## config.mk

```make
export PLATFORM = asap7
export DESIGN_NAME = ex_mem_wb_backend
export DESIGN_NICKNAME = d
export VERILOG_FILES = /design/src/rtl/pipe_pkg.sv /design/src/rtl/data_mem.sv /design/src/rtl/ex_mem_wb_backend.sv
export SDC_FILE = /design/constraint.sdc
export NUM_CORES = 1
export LEC_CHECK = 0
export BUFFER_PORTS_ARGS = -buffer_cell BUFx4_ASAP7_75t_R
export CAP_MARGIN = 25
export CORE_MARGIN = 1
export CORE_UTILIZATION = 55
export CORNER = TC
export DETAILED_ROUTE_END_ITERATION = 16
export GPL_ROUTABILITY_DRIVEN = 0
export PLACE_DENSITY = 0.84
export SLEW_MARGIN = 20
export SYNTH_ARGS = -nofsm -noshare
export SYNTH_HDL_FRONTEND = slang
export SYNTH_SLANG_ARGS = --single-unit
export TNS_END_PERCENT = 1
```

## constraint.sdc

```tcl
# times in ps, capacitances in fF
create_clock -name clk -period 510 [get_ports clk]
set_input_delay 76.5 -clock clk [delete_from_list [all_inputs] [get_ports clk]]
set_output_delay 76.5 -clock clk [all_outputs]
set_load 2 [all_outputs]
```

## src/rtl/pipe_pkg.sv

```systemverilog
// Shared constants, opcodes, forwarding codes and pipeline-register layouts for the 8-bit teaching pipeline.
// No logic here; the helper functions are pure combinational decode used by the back end.
package pipe_pkg;

  localparam int DATA_W  = 8;
  localparam int REG_AW  = 3;
  localparam int DMEM_AW = 4;
  localparam int CNT_W   = 16;
  localparam int INSTR_W = 20;
  localparam int OP_W    = 4;

  localparam logic [OP_W-1:0] OP_NOP     = 4'h0;
  localparam logic [OP_W-1:0] OP_ALU_MIN = 4'h1;
  localparam logic [OP_W-1:0] OP_ALU_MAX = 4'h7;
  localparam logic [OP_W-1:0] OP_LOAD    = 4'h8;
  localparam logic [OP_W-1:0] OP_STORE   = 4'h9;

  localparam logic [1:0] FWD_NONE  = 2'b00;
  localparam logic [1:0] FWD_MEMWB = 2'b01;
  localparam logic [1:0] FWD_EXMEM = 2'b10;

  localparam int OP_MSB  = 19;
  localparam int OP_LSB  = 16;
  localparam int RS1_MSB = 15;
  localparam int RS1_LSB = 13;
  localparam int RS2_MSB = 12;
  localparam int RS2_LSB = 10;
  localparam int RD_MSB  = 9;
  localparam int RD_LSB  = 7;

  typedef struct packed {
    logic              valid;
    logic              regwrite;
    logic [OP_W-1:0]   op;
    logic [REG_AW-1:0] rd;
    logic [DATA_W-1:0] alu;
    logic [DATA_W-1:0] store_data;
  } exmem_t;

  typedef struct packed {
    logic              valid;
    logic              regwrite;
    logic [REG_AW-1:0] rd;
    logic [DATA_W-1:0] wb_data;
  } memwb_t;

  // r0 is hardwired zero, so a write to it is never a real write (and never forwards).
  function automatic logic writes_reg(input logic valid, input logic [OP_W-1:0] op,
                                      input logic [REG_AW-1:0] rd);
    return valid && (op >= OP_ALU_MIN) && (op <= OP_LOAD) && (rd != '0);
  endfunction

endpackage

```

## src/rtl/data_mem.sv

```systemverilog
// Data memory: synchronous write, asynchronous read, whole array cleared on rst.
// Latency: write lands at the clock edge, read is combinational; no backpressure.
// Reset wins over a same-edge write.
module data_mem #(
  parameter int AW = 4,
  parameter int DW = 8
) (
  input  logic          clk,
  input  logic          rst,
  input  logic          we,
  input  logic [AW-1:0] waddr,
  input  logic [DW-1:0] wdata,
  input  logic [AW-1:0] raddr,
  output logic [DW-1:0] rdata
);

  localparam int DEPTH = 1 << AW;

  logic [DW-1:0] mem [DEPTH];

  always_ff @(posedge clk) begin
    if (rst) begin
      for (int i = 0; i < DEPTH; i++) mem[i] <= '0;
    end else if (we) begin
      mem[waddr] <= wdata;
    end
  end

  assign rdata = mem[raddr];

endmodule

```

## src/rtl/ex_mem_wb_backend.sv

```systemverilog
// EX/MEM and MEM/WB registers, data memory access, register-file write port and EX operand forwarding.
// Latency: EX result commits to the register file 2 edges after its EX cycle; forwarding is combinational.
// No backpressure: one instruction (or bubble) enters per cycle, load-use stalls are handled upstream.
module ex_mem_wb_backend
  import pipe_pkg::*;
(
  input  logic              clk,
  input  logic              rst,
  input  logic              ex_valid,
  input  logic [OP_W-1:0]   ex_op,
  input  logic [REG_AW-1:0] ex_rd,
  input  logic [DATA_W-1:0] ex_alu,
  input  logic [DATA_W-1:0] ex_store_data,
  input  logic [REG_AW-1:0] id_ex_rs,
  input  logic [REG_AW-1:0] id_ex_rt,
  output logic              id_ex_memread,
  output logic [1:0]        forwardA,
  output logic [1:0]        forwardB,
  output logic [DATA_W-1:0] fwd_exmem_data,
  output logic [DATA_W-1:0] fwd_memwb_data,
  output logic              rf_we,
  output logic [REG_AW-1:0] rf_wa,
  output logic [DATA_W-1:0] rf_wd,
  output logic [CNT_W-1:0]  retired_cnt
);

  exmem_t              exmem, exmem_d;
  memwb_t              memwb, memwb_d;
  logic [DATA_W-1:0]   dmem_rdata;
  logic                dmem_we;

  assign dmem_we = exmem.valid && (exmem.op == OP_STORE);

  data_mem #(.AW(DMEM_AW), .DW(DATA_W)) u_dmem (
    .clk   (clk),
    .rst   (rst),
    .we    (dmem_we),
    .waddr (exmem.alu[DMEM_AW-1:0]),
    .wdata (exmem.store_data),
    .raddr (exmem.alu[DMEM_AW-1:0]),
    .rdata (dmem_rdata)
  );

  always_comb begin
    exmem_d            = '0;
    exmem_d.valid      = ex_valid;
    exmem_d.regwrite   = writes_reg(ex_valid, ex_op, ex_rd);
    exmem_d.op         = ex_op;
    exmem_d.rd         = ex_rd;
    exmem_d.alu        = ex_alu;
    exmem_d.store_data = ex_store_data;

    memwb_d            = '0;
    memwb_d.valid      = exmem.valid;
    memwb_d.regwrite   = exmem.regwrite;
    memwb_d.rd         = exmem.rd;
    memwb_d.wb_data    = (exmem.op == OP_LOAD) ? dmem_rdata : exmem.alu;
  end

  always_ff @(posedge clk) begin
    if (rst) begin
      exmem       <= '0;
      memwb       <= '0;
      retired_cnt <= '0;
    end else begin
      exmem <= exmem_d;
      memwb <= memwb_d;
      // Stores retire too; the counter sticks at all-ones rather than wrapping.
      if (memwb.valid && (retired_cnt != '1)) retired_cnt <= retired_cnt + CNT_W'(1);
    end
  end

  // A load in EX/MEM has no data yet, so it never forwards; the hazard unit stalls the consumer instead.
  always_comb begin
    forwardA = FWD_NONE;
    forwardB = FWD_NONE;
    if (exmem.regwrite && (exmem.op != OP_LOAD) && (exmem.rd == id_ex_rs)) forwardA = FWD_EXMEM;
    else if (memwb.regwrite && (memwb.rd == id_ex_rs))                     forwardA = FWD_MEMWB;
    if (exmem.regwrite && (exmem.op != OP_LOAD) && (exmem.rd == id_ex_rt)) forwardB = FWD_EXMEM;
    else if (memwb.regwrite && (memwb.rd == id_ex_rt))                     forwardB = FWD_MEMWB;
  end

  assign id_ex_memread  = ex_valid && (ex_op == OP_LOAD);
  assign fwd_exmem_data = exmem.alu;
  assign fwd_memwb_data = memwb.wb_data;
  assign rf_we          = memwb.regwrite;
  assign rf_wa          = memwb.rd;
  assign rf_wd          = memwb.wb_data;

endmodule

```

==> results of run 1 <==
[report_power, final]
part / internal, mW / switching (mW) / total (mW) / leakage, nW
Combinational: 0.0317 / 0.0328 / 0.0646 / 83.6
Sequential: 0.427 / 0.0127 / 0.440 / 40.2
Clock: 0.163 / 0.154 / 0.317 / 6.45
[sequential cells by signal, indices dropped and copies added (netlist names)]
| register | count |
|---|---|
| retired_cnt | 16 |
| rf_we | 1 |
| memwb | 1 |
| u_dmem.mem | 128 |
| exmem | 17 |
| fwd_exmem_data | 8 |
| fwd_memwb_data | 8 |
| rf_wa | 3 |
[path summary, 6_finish.rpt]
path	to	startpoint	slack [ps]
max	forwardB[0]	exmem[22]	104
min	exmem[5]	ex_store_data[5]	16
min reg2reg	rf_we	exmem[23]	57
max reg2reg	u_dmem.mem[11][6]	fwd_exmem_data[1]	141
[placed cells by master, fill, tap and decap left out, types with 2 or more instances in the layout]
| cell | n |
|---|---|
| DFFHQNx1 | 181 |
| OAI21x1 | 137 |
| OR3x1 | 134 |
| BUFx4 | 81 |
| INVx1 | 78 |
| NAND2x1 | 66 |
| OA211x2 | 45 |
| AND2x2 | 32 |
| OR2x2 | 31 |
| NOR2x1 | 26 |
| OA21x2 | 26 |
| AO21x1 | 17 |
| BUFx10 | 16 |
| AOI21x1 | 12 |
| OR4x1 | 9 |
| XNOR2x2 | 8 |
| XOR2x2 | 7 |
| AND3x1 | 7 |
| INVx3 | 6 |
| OR5x1 | 6 |
| AO33x2 | 6 |
| AND4x1 | 5 |
| AO221x1 | 5 |
| BUFx2 | 5 |
| OA31x2 | 4 |
| XNOR2x1 | 3 |
| BUFx4f | 3 |
| BUFx6f | 3 |
| NAND2x2 | 2 |
| AOI211x1 | 2 |
| BUFx3 | 2 |
[routing by layer]
layer	vias up	global-route usage	wire, um
M5	0	0.0187	48
M7	-	0	0
M1	3234	-	-
M4	66	0.0265	218
M3	515	0.204	1230
M2	4499	0.233	933
M6	0	0	0
[critical path: stages (launching register included)]
cell,delay (ps)
DFFHQNx1,69
INVx1,16
AND4x1,67
NOR2x1,28
AND4x1,26
NOR2x1,12
BUFx4,25
[stage by stage]
stage / cells / util
floorplan: 963 / -
global placement: 1053 / 0.582
detailed placement: 1053 / 0.582
CTS: 1085 / 0.603
global route: 1085 / 0.603
finish: 1085 / 0.603
[cell families after synthesis]
family          after synthesis  synth area share
simple gates                323             0.230
compound gates              255             0.236
buf+inv                     185            0.0900
flops                       182             0.421
xor+xnor                     18            0.0233
[final cells by class]
class                           instances  area share
Clock inverter                          7     0.00432
Multi-Input combinational cell        596       0.457
Timing Repair Buffer                   85      0.0651
Inverter                               80      0.0263
Tap cell                              110      0.0238
Sequential cell                       182       0.394
Clock buffer                           25      0.0303
==> results_dict.tcl, run 1 <==
set metrics [dict create \
    synth_common_cells "DFFHQNx1 (182), OAI21x1 (137), OR3x1 (134), BUFx2 (95), INVx1 (78)" \
    slew_violations 0 \
    rows 55 \
    ant_nets 0 \
    seq_area_frac_synth 0.421 \
    grt_max_degree 138 \
    synth_area_um2 126 \
    crit_required_ps 434 \
    hold_ws_ps 16.5 \
    p_total_mw 0.822 \
    track_usage 0.0992 \
    die_area_um2 294 \
    finalWirelength_mm 2.43 \
    drive_above_1_share 0.292 \
    fin_area_um2 135 \
    routed-via-count 8314 \
    area_growth_pct 7.04 \
    synth_cell_type_count 34 \
    wire_per_inst_um 2.24 \
    ys_seq_elements 182 \
    postPlaceCellArea_um2 130 \
    cts.clk_slew.worst_paths_ps 18 \
    rsz0062_at_grt "false" \
    crit_type "reg2out" \
    fin_ws_ps 104 \
    relSlewSlack 0.0761 \
    synthArstFlopShare 0 \
    synth_area_leaders "DFFHQNx1 (42%), OAI21x1 (13%), OR3x1 (9.3%), BUFx2 (5.5%), NAND2x1 (4.6%)" \
    die-width_um 17.1 \
    final_hold_viol_count 0 \
    drtIter0Drc 250 \
    period_needed_ps 406 \
    holdPathStages 2 \
    io_pins 81 \
    skew_ps 5.80 \
    ir_drop_mv 2.90 \
    fin_tns_setup_ps 0 \
    n_fill_cell 1106 \
    ys_warn_count 1 \
    grt_pass1_wl_mm 3.82 \
    max_freq_mhz 2460 \
    clk-insertion-delay-late_ps 85 \
    hp-class "in2reg" \
    finalCritPeriodShare 0.796 \
    power.density_nw_per_um2 6090 \
    dp_hpwl_mm 1.59 \
    nNetsFinal 994 \
    outcome "finished, final reports clean" \
    cts_resized 0 \
    dp_slack_ps 170 \
    die_h_um 17.1 \
    clock_path_buffers 2 \
    io_buffers 80 \
    drc 0 \
    cts_root_buffer "BUFx4" \
    cts_setup_buffers 0 \
    synth_top_area_share 0.421 \
    yosysMostFrequentCell "DFFHQNx1" \
    yosys.area.top_type "DFFHQNx1" \
    initial_core_util 0.563 \
    tightest_slew_ps 296 \
    ys.flop_type "DFFHQNx1" \
    synthCells 963 \
    endpoint_kind "output pin" \
    overflow 0 \
    p_leak_nw 130 \
    clock_sinks 182 \
    cts_tree "built" \
    cp-start-kind "flip-flop" \
    setup_viol 0 \
    critPathArrivalTime_ps 329 \
    area.sequential_um2 53.1 \
    cts_buffers 17 \
    routed_via_density 7.66 \
    path_max_fanout 11 \
    synth_nets 995 \
    grt_pass1_vias 7600 \
    h-tree-depth 4 \
    reg2reg_depth 5 \
    avgSynthCellArea_um2 0.131 \
    multi_input_area_um2 61.6 \
    ctsHoldBuffers 0 \
    core_area_um2 224 \
    diodes 0 \
    drv_cap 0 \
    firstDrtPassIters 4 \
]
(Power assumes the default switching activity.)
==> run 2, diff against run 1 <==
ABC_AREA = 1   (was unset)
clock period = 389 ps   (was 510 ps; I/O delays follow)
==> run 2 against run 1 <==
  * Clock skew is 2.6 ps higher
  * First-iteration DRC count down 43%
  * Flip-flop and latch count unchanged
  * Setup slack worse by 87 ps
  * Via count rose by 7.1%
  * Die area up 11%
  * Combinational power grew 67%
  * Critical path depth is 3 lower
  * Synthesized cell count grew 15%
  * Final cell count is 20% higher
  * Largest cell class unchanged
==> results_dict.tcl, run 2 <==
set metrics [dict create \
    endpoint_kind "output pin" \
    relSlewSlack 0.525 \
    slowest_stage "DFFHQNx2" \
    clk-insertion-delay-late_ps 89 \
    fin_area_um2 157 \
    largest_registers "u_dmem.mem: 128 flops, exmem: 17 flops, retired_cnt: 16 flops" \
    grt_pass1_wl_mm 4.41 \
    fin_ws_ps 17.0 \
    cts.clk_slew.worst_paths_ps 23 \
    largest_reg_flops 128 \
    dp_slack_ps 58.0 \
    area_growth_pct 11.3 \
    critPathArrivalTime_ps 314 \
    finalWirelength_mm 2.75 \
    yosysMostFrequentCell "OAI21x1" \
    track_usage 0.106 \
    cts_tree "built" \
    final_cells 1299 \
    grt_max_degree 41 \
    routed-via-count 8902 \
    synth_top_area_share 0.375 \
    setup_viol 0 \
    drtIter0Drc 143 \
    io_buffers 80 \
    clock_sinks 182 \
    ys_seq_elements 182 \
    overflow 0 \
    drive_above_1_share 0.207 \
    cp-start-kind "flip-flop" \
    io_pins 81 \
    layout_commonest_cell "OAI21x1" \
    layout_common_cells "OAI21x1 (185), DFFHQNx1 (180), INVx1 (150), NOR2x1 (135), NAND2x1 (113)" \
    synth_area_um2 141 \
    synthCells 1104 \
    initial_core_util 0.555 \
    final_hold_viol_count 0 \
    period_needed_ps 372 \
    synthSimpleGateAreaFrac 0.269 \
    synth-compound-area-share 0.237 \
    synthAdderAreaFrac 0 \
    ant_nets 0 \
    h-tree-depth 4 \
    p_total_mw 1.16 \
    drc 0 \
    yosys.area.top_type "DFFHQNx1" \
    p_leak_nw 142 \
    cts_buffers 17 \
    skew_ps 8.42 \
    regMostFlops "u_dmem.mem" \
    synth_common_cells "OAI21x1 (185), DFFHQNx1 (182), INVx1 (150), NOR2x1 (135), NAND2x1 (113)" \
    core_area_um2 255 \
    drv_cap 0 \
    grt_pass1_vias 8554 \
    finalCritPeriodShare 0.956 \
    max_freq_mhz 2690 \
    outcome "finished, final reports clean" \
    die-width_um 18.0 \
    crit_type "reg2out" \
    firstDrtPassIters 4 \
    synth_xor_area_frac 0.0182 \
    slew_violations 0 \
    dp.cells 1241 \
    path_max_fanout 25 \
    diodes 0 \
    cts_root_buffer "BUFx4" \
    power.density_nw_per_um2 7350 \
    die_area_um2 325 \
    hold_ws_ps 3.78 \
    postPlaceCellArea_um2 148 \
    clock_path_buffers 2 \
    rows 59 \
    nNetsFinal 1200 \
    crit_chain "INVx2, BUFx4, BUFx4" \
    synth_area_leaders "DFFHQNx1 (38%), OAI21x1 (15%), NOR2x1 (8.4%), NAND2x1 (7.0%), NAND3x1 (5.8%)" \
    crit_required_ps 331 \
    ir_drop_mv 3.30 \
    fin_tns_setup_ps 0 \
    dp_hpwl_mm 1.97 \
    tightest_slew_ps 152 \
    synth_nets 1136 \
    max_stage_delay_ps 92 \
    avgSynthCellArea_um2 0.128 \
    crit_path_frequent_cell "BUFx4" \
    synth_comb_area_leader "simple AND/OR/NAND/NOR gates" \
    ys_warn_count 1 \
    hp-class "in2reg" \
    synth_cell_type_count 26 \
    seq_area_frac_synth 0.375 \
    postLayoutCoreUtil 0.618 \
    wire_per_inst_um 2.11 \
    ys.flop_type "DFFHQNx1" \
    routed_via_density 6.85 \
    die_h_um 18.0 \
    rsz0062_at_grt "false" \
    synthArstFlopShare 0 \
]
## run 2: worst paths after layout
check	startpoint	end	slack, ps	cells after the start
worst max register to register	fwd_exmem_data[0]	u_dmem.mem[7][7]	62	5
worst min register to register	exmem[23]	rf_we	50	1
worst min-delay path	rst	rf_wa[0]	4	3
worst max-delay path	fwd_exmem_data[1]	fwd_exmem_data[1]	17	3
## run 2: final cells by class
cell class	count	area, um^2
Clock buffer	18	3.57
Clock inverter	14	3.67
Fill cell	1221	97.3
Inverter	154	6.79
Multi-Input combinational cell	681	74.2
Sequential cell	182	53.1
Tap cell	118	3.44
Timing Repair Buffer	132	12.6
## run 2: power by group
part	switching, mW	total [mW]	internal [mW]	leakage, nW
registers	0.00507	0.562	0.557	40.2
clock network	0.261	0.486	0.225	8.09
logic	0.0699	0.108	0.0382	93.6
total	0.336	1.16	0.820	142
## run 2: logic make-up (layout without fill, tap and decap cells)
| logic type | after synthesis | count (layout) |
|---|---|---|
| simple gates | 377 | 377 |
| compound gates | 288 | 288 |
| buf+inv | 241 | 318 |
| xor+xnor | 16 | 16 |
| flops | 182 | 182 |
## run 2: what timing repair did
item / CTS / global route
setup buffers: 1 / 0
hold buffers: 25 / 0
endpoints found under the setup margin: 1 / 1
gates resized for setup: 1 / 1
hold endpoints to repair: 26 / 0
## run 2: worst max-delay path, delay by kind of cell, from the launching register on
kind                   cells  cell delay [ps]
buffers and inverters      3              130
DFF                        1               92
## run 2: layer usage
layer | part of all wire | wire (um) | vias up | global-route usage
M6 | 0 | 0 | 0 | 0
M1 | - | - | 3590 | -
M3 | 0.50 | 1380 | 476 | 0.221
M2 | 0.38 | 1050 | 4802 | 0.247
M4 | 0.10 | 286 | 34 | 0.0314
M5 | 0.011 | 30 | 0 | 0.0174
M7 | 0 | 0 | - | 0
==> run 3, diff against run 2 <==
REMOVE_ABC_BUFFERS = 1   (was unset)
==> run 3 against run 2 <==
  * Non-clock buffer count down 1
  * Power up 4.7%
  * Fmax down 0.77%
  * Combinational power about the same
  * Sequential power about the same
  * Largest cell class unchanged
  * Utilization down 0.29 points
  * Clock power up 11%
  * Global-route usage down 0.093 points
  * Via count up 1.2%
  * Register-to-register slack worse by 9 ps
==> results_dict.tcl, run 3 (same netlist as run 2, synthesis figures left out) <==
set metrics [dict create \
    clock_sinks 182 \
    hp-start "ex_alu[1]" \
    io_buffers 80 \
    clk-insertion-delay-late_ps 88 \
    largest_registers "u_dmem.mem: 128 flops, exmem: 17 flops, retired_cnt: 16 flops" \
    outcome "finished, final reports clean" \
    skew_ps 6.91 \
    relSlewSlack 0.551 \
    firstDrtPassIters 6 \
    rsz0062_at_grt "false" \
    endpoint_kind "output pin" \
    reg2reg_depth 6 \
    cts_buffers 17 \
    regMostFlops "u_dmem.mem" \
    slew_violations 0 \
    crit_chain "INVx2, BUFx3, BUFx4" \
    die_h_um 18.0 \
    worst-r2r-setup-slack_ps 53 \
    track_usage 0.105 \
    nNetsFinal 1199 \
    h-tree-depth 4 \
    final_hold_viol_count 0 \
    routed-via-count 9007 \
    core_area_um2 255 \
    grt_max_degree 39 \
    reg2reg_from "fwd_exmem_data[0]" \
    layout_commonest_cell "OAI21x1" \
    setup_viol 0 \
    drtIter0Drc 180 \
    clock_path_buffers 2 \
    grt_pass1_vias 8499 \
    diodes 0 \
    ir_drop_mv 3.72 \
    cts_tree "built" \
    drive_above_1_share 0.206 \
    wire_per_inst_um 2.11 \
    postLayoutCoreUtil 0.615 \
    rows 59 \
    cts.clk_slew.worst_paths_ps 19 \
    largest_reg_flops 128 \
    max_stage_delay_ps 79 \
    min_to "fwd_exmem_data[1]" \
    tightest_slew_ps 144 \
    dp_hpwl_mm 1.97 \
    die-width_um 18.0 \
    grt_pass1_wl_mm 4.37 \
    area_growth_pct 10.8 \
    cts_setup_buffers 0 \
    initial_core_util 0.555 \
    cts_root_buffer "BUFx4" \
    routed_via_density 6.94 \
    max_freq_mhz 2670 \
    crit_required_ps 331 \
    slowest_stage "DFFHQNx2" \
    drv_cap 0 \
    overflow 0 \
    r2r_end "u_dmem.mem[6][3]" \
    drc 0 \
    io_pins 81 \
    path_max_fanout 25 \
    critPathArrivalTime_ps 317 \
    cp-start-kind "flip-flop" \
    crit_type "reg2out" \
    p_leak_nw 143 \
    hp-class "in2reg" \
    ant_nets 0 \
    period_needed_ps 375 \
    p_total_mw 1.21 \
    layout_common_cells "OAI21x1 (185), DFFHQNx1 (180), INVx1 (150), NOR2x1 (135), NAND2x1 (113)" \
    finalWirelength_mm 2.74 \
    finalCritPeriodShare 0.964 \
    die_area_um2 325 \
    power.density_nw_per_um2 7740 \
    holdPathStages 3 \
]
## run 3: timing repair
item | 4_1_cts | 5_1_grt
gates resized for setup | 0 | 0
endpoints found under the hold margin | 23 | 5
hold buffers | 20 | 5
## run 3: final cells by class
class	instances	area, um^2
clock buffers	26	5.70
clock inverters	6	0.919
fillers	1213	98.1
inverters	154	6.79
multi-input cells	681	74.2
flip-flops and latches	182	53.1
well taps	118	3.44
repair buffers	131	12.4
## run 3: report_power, final
| group | internal (mW) | switching, mW | leakage [nW] |
|---|---|---|---|
| clock network | 0.318 | 0.221 | 9.55 |
| logic | 0.0378 | 0.0697 | 93.4 |
| registers | 0.559 | 0.00555 | 40.2 |
## run 3: worst max-delay path, delay by kind of cell, from the launching register on
| kind | cells | cell delay, ps |
|---|---|---|
| buffers and inverters | 3 | 130 |
| DFF | 1 | 79 |
## run 3: metrics by stage
step                      TNS (ps)  hold WS (ps)  area (um^2)  setup slack (ps)  cells
after floorplan             -31791          50.8          134              -358   1017
after global placement           0          51.8          148              54.1   1241
after detailed placement         0          52.0          148              48.0   1241
after CTS                        0         0.113          156              19.0   1293
after global routing             0          8.42          157              7.42   1298
final                            0          12.3          157              14.1   1298
## run 3: how the worst max path moves through the flow
stage | endpoint | cells past startpoint | from | slack [ps]
floorplan | u_dmem.mem[10][0] | 6 | fwd_exmem_data[0] | -358
global placement | retired_cnt[12] | 6 | rst | 54
detailed placement | retired_cnt[12] | 6 | rst | 48
CTS | fwd_exmem_data[0] | 3 | fwd_exmem_data[0] | 19
global route | fwd_exmem_data[1] | 3 | fwd_exmem_data[1] | 7
finish | fwd_exmem_data[1] | 3 | fwd_exmem_data[1] | 14
## run 3: routing by layer
layer | track usage | vias up | wire length, um
M1 | - | 3588 | -
M2 | 0.245 | 4948 | 1050
M3 | 0.221 | 432 | 1410
M4 | 0.0313 | 39 | 257
M5 | 0.0141 | 0 | 30
M6 | 0 | 0 | 0
M7 | 0 | - | 0
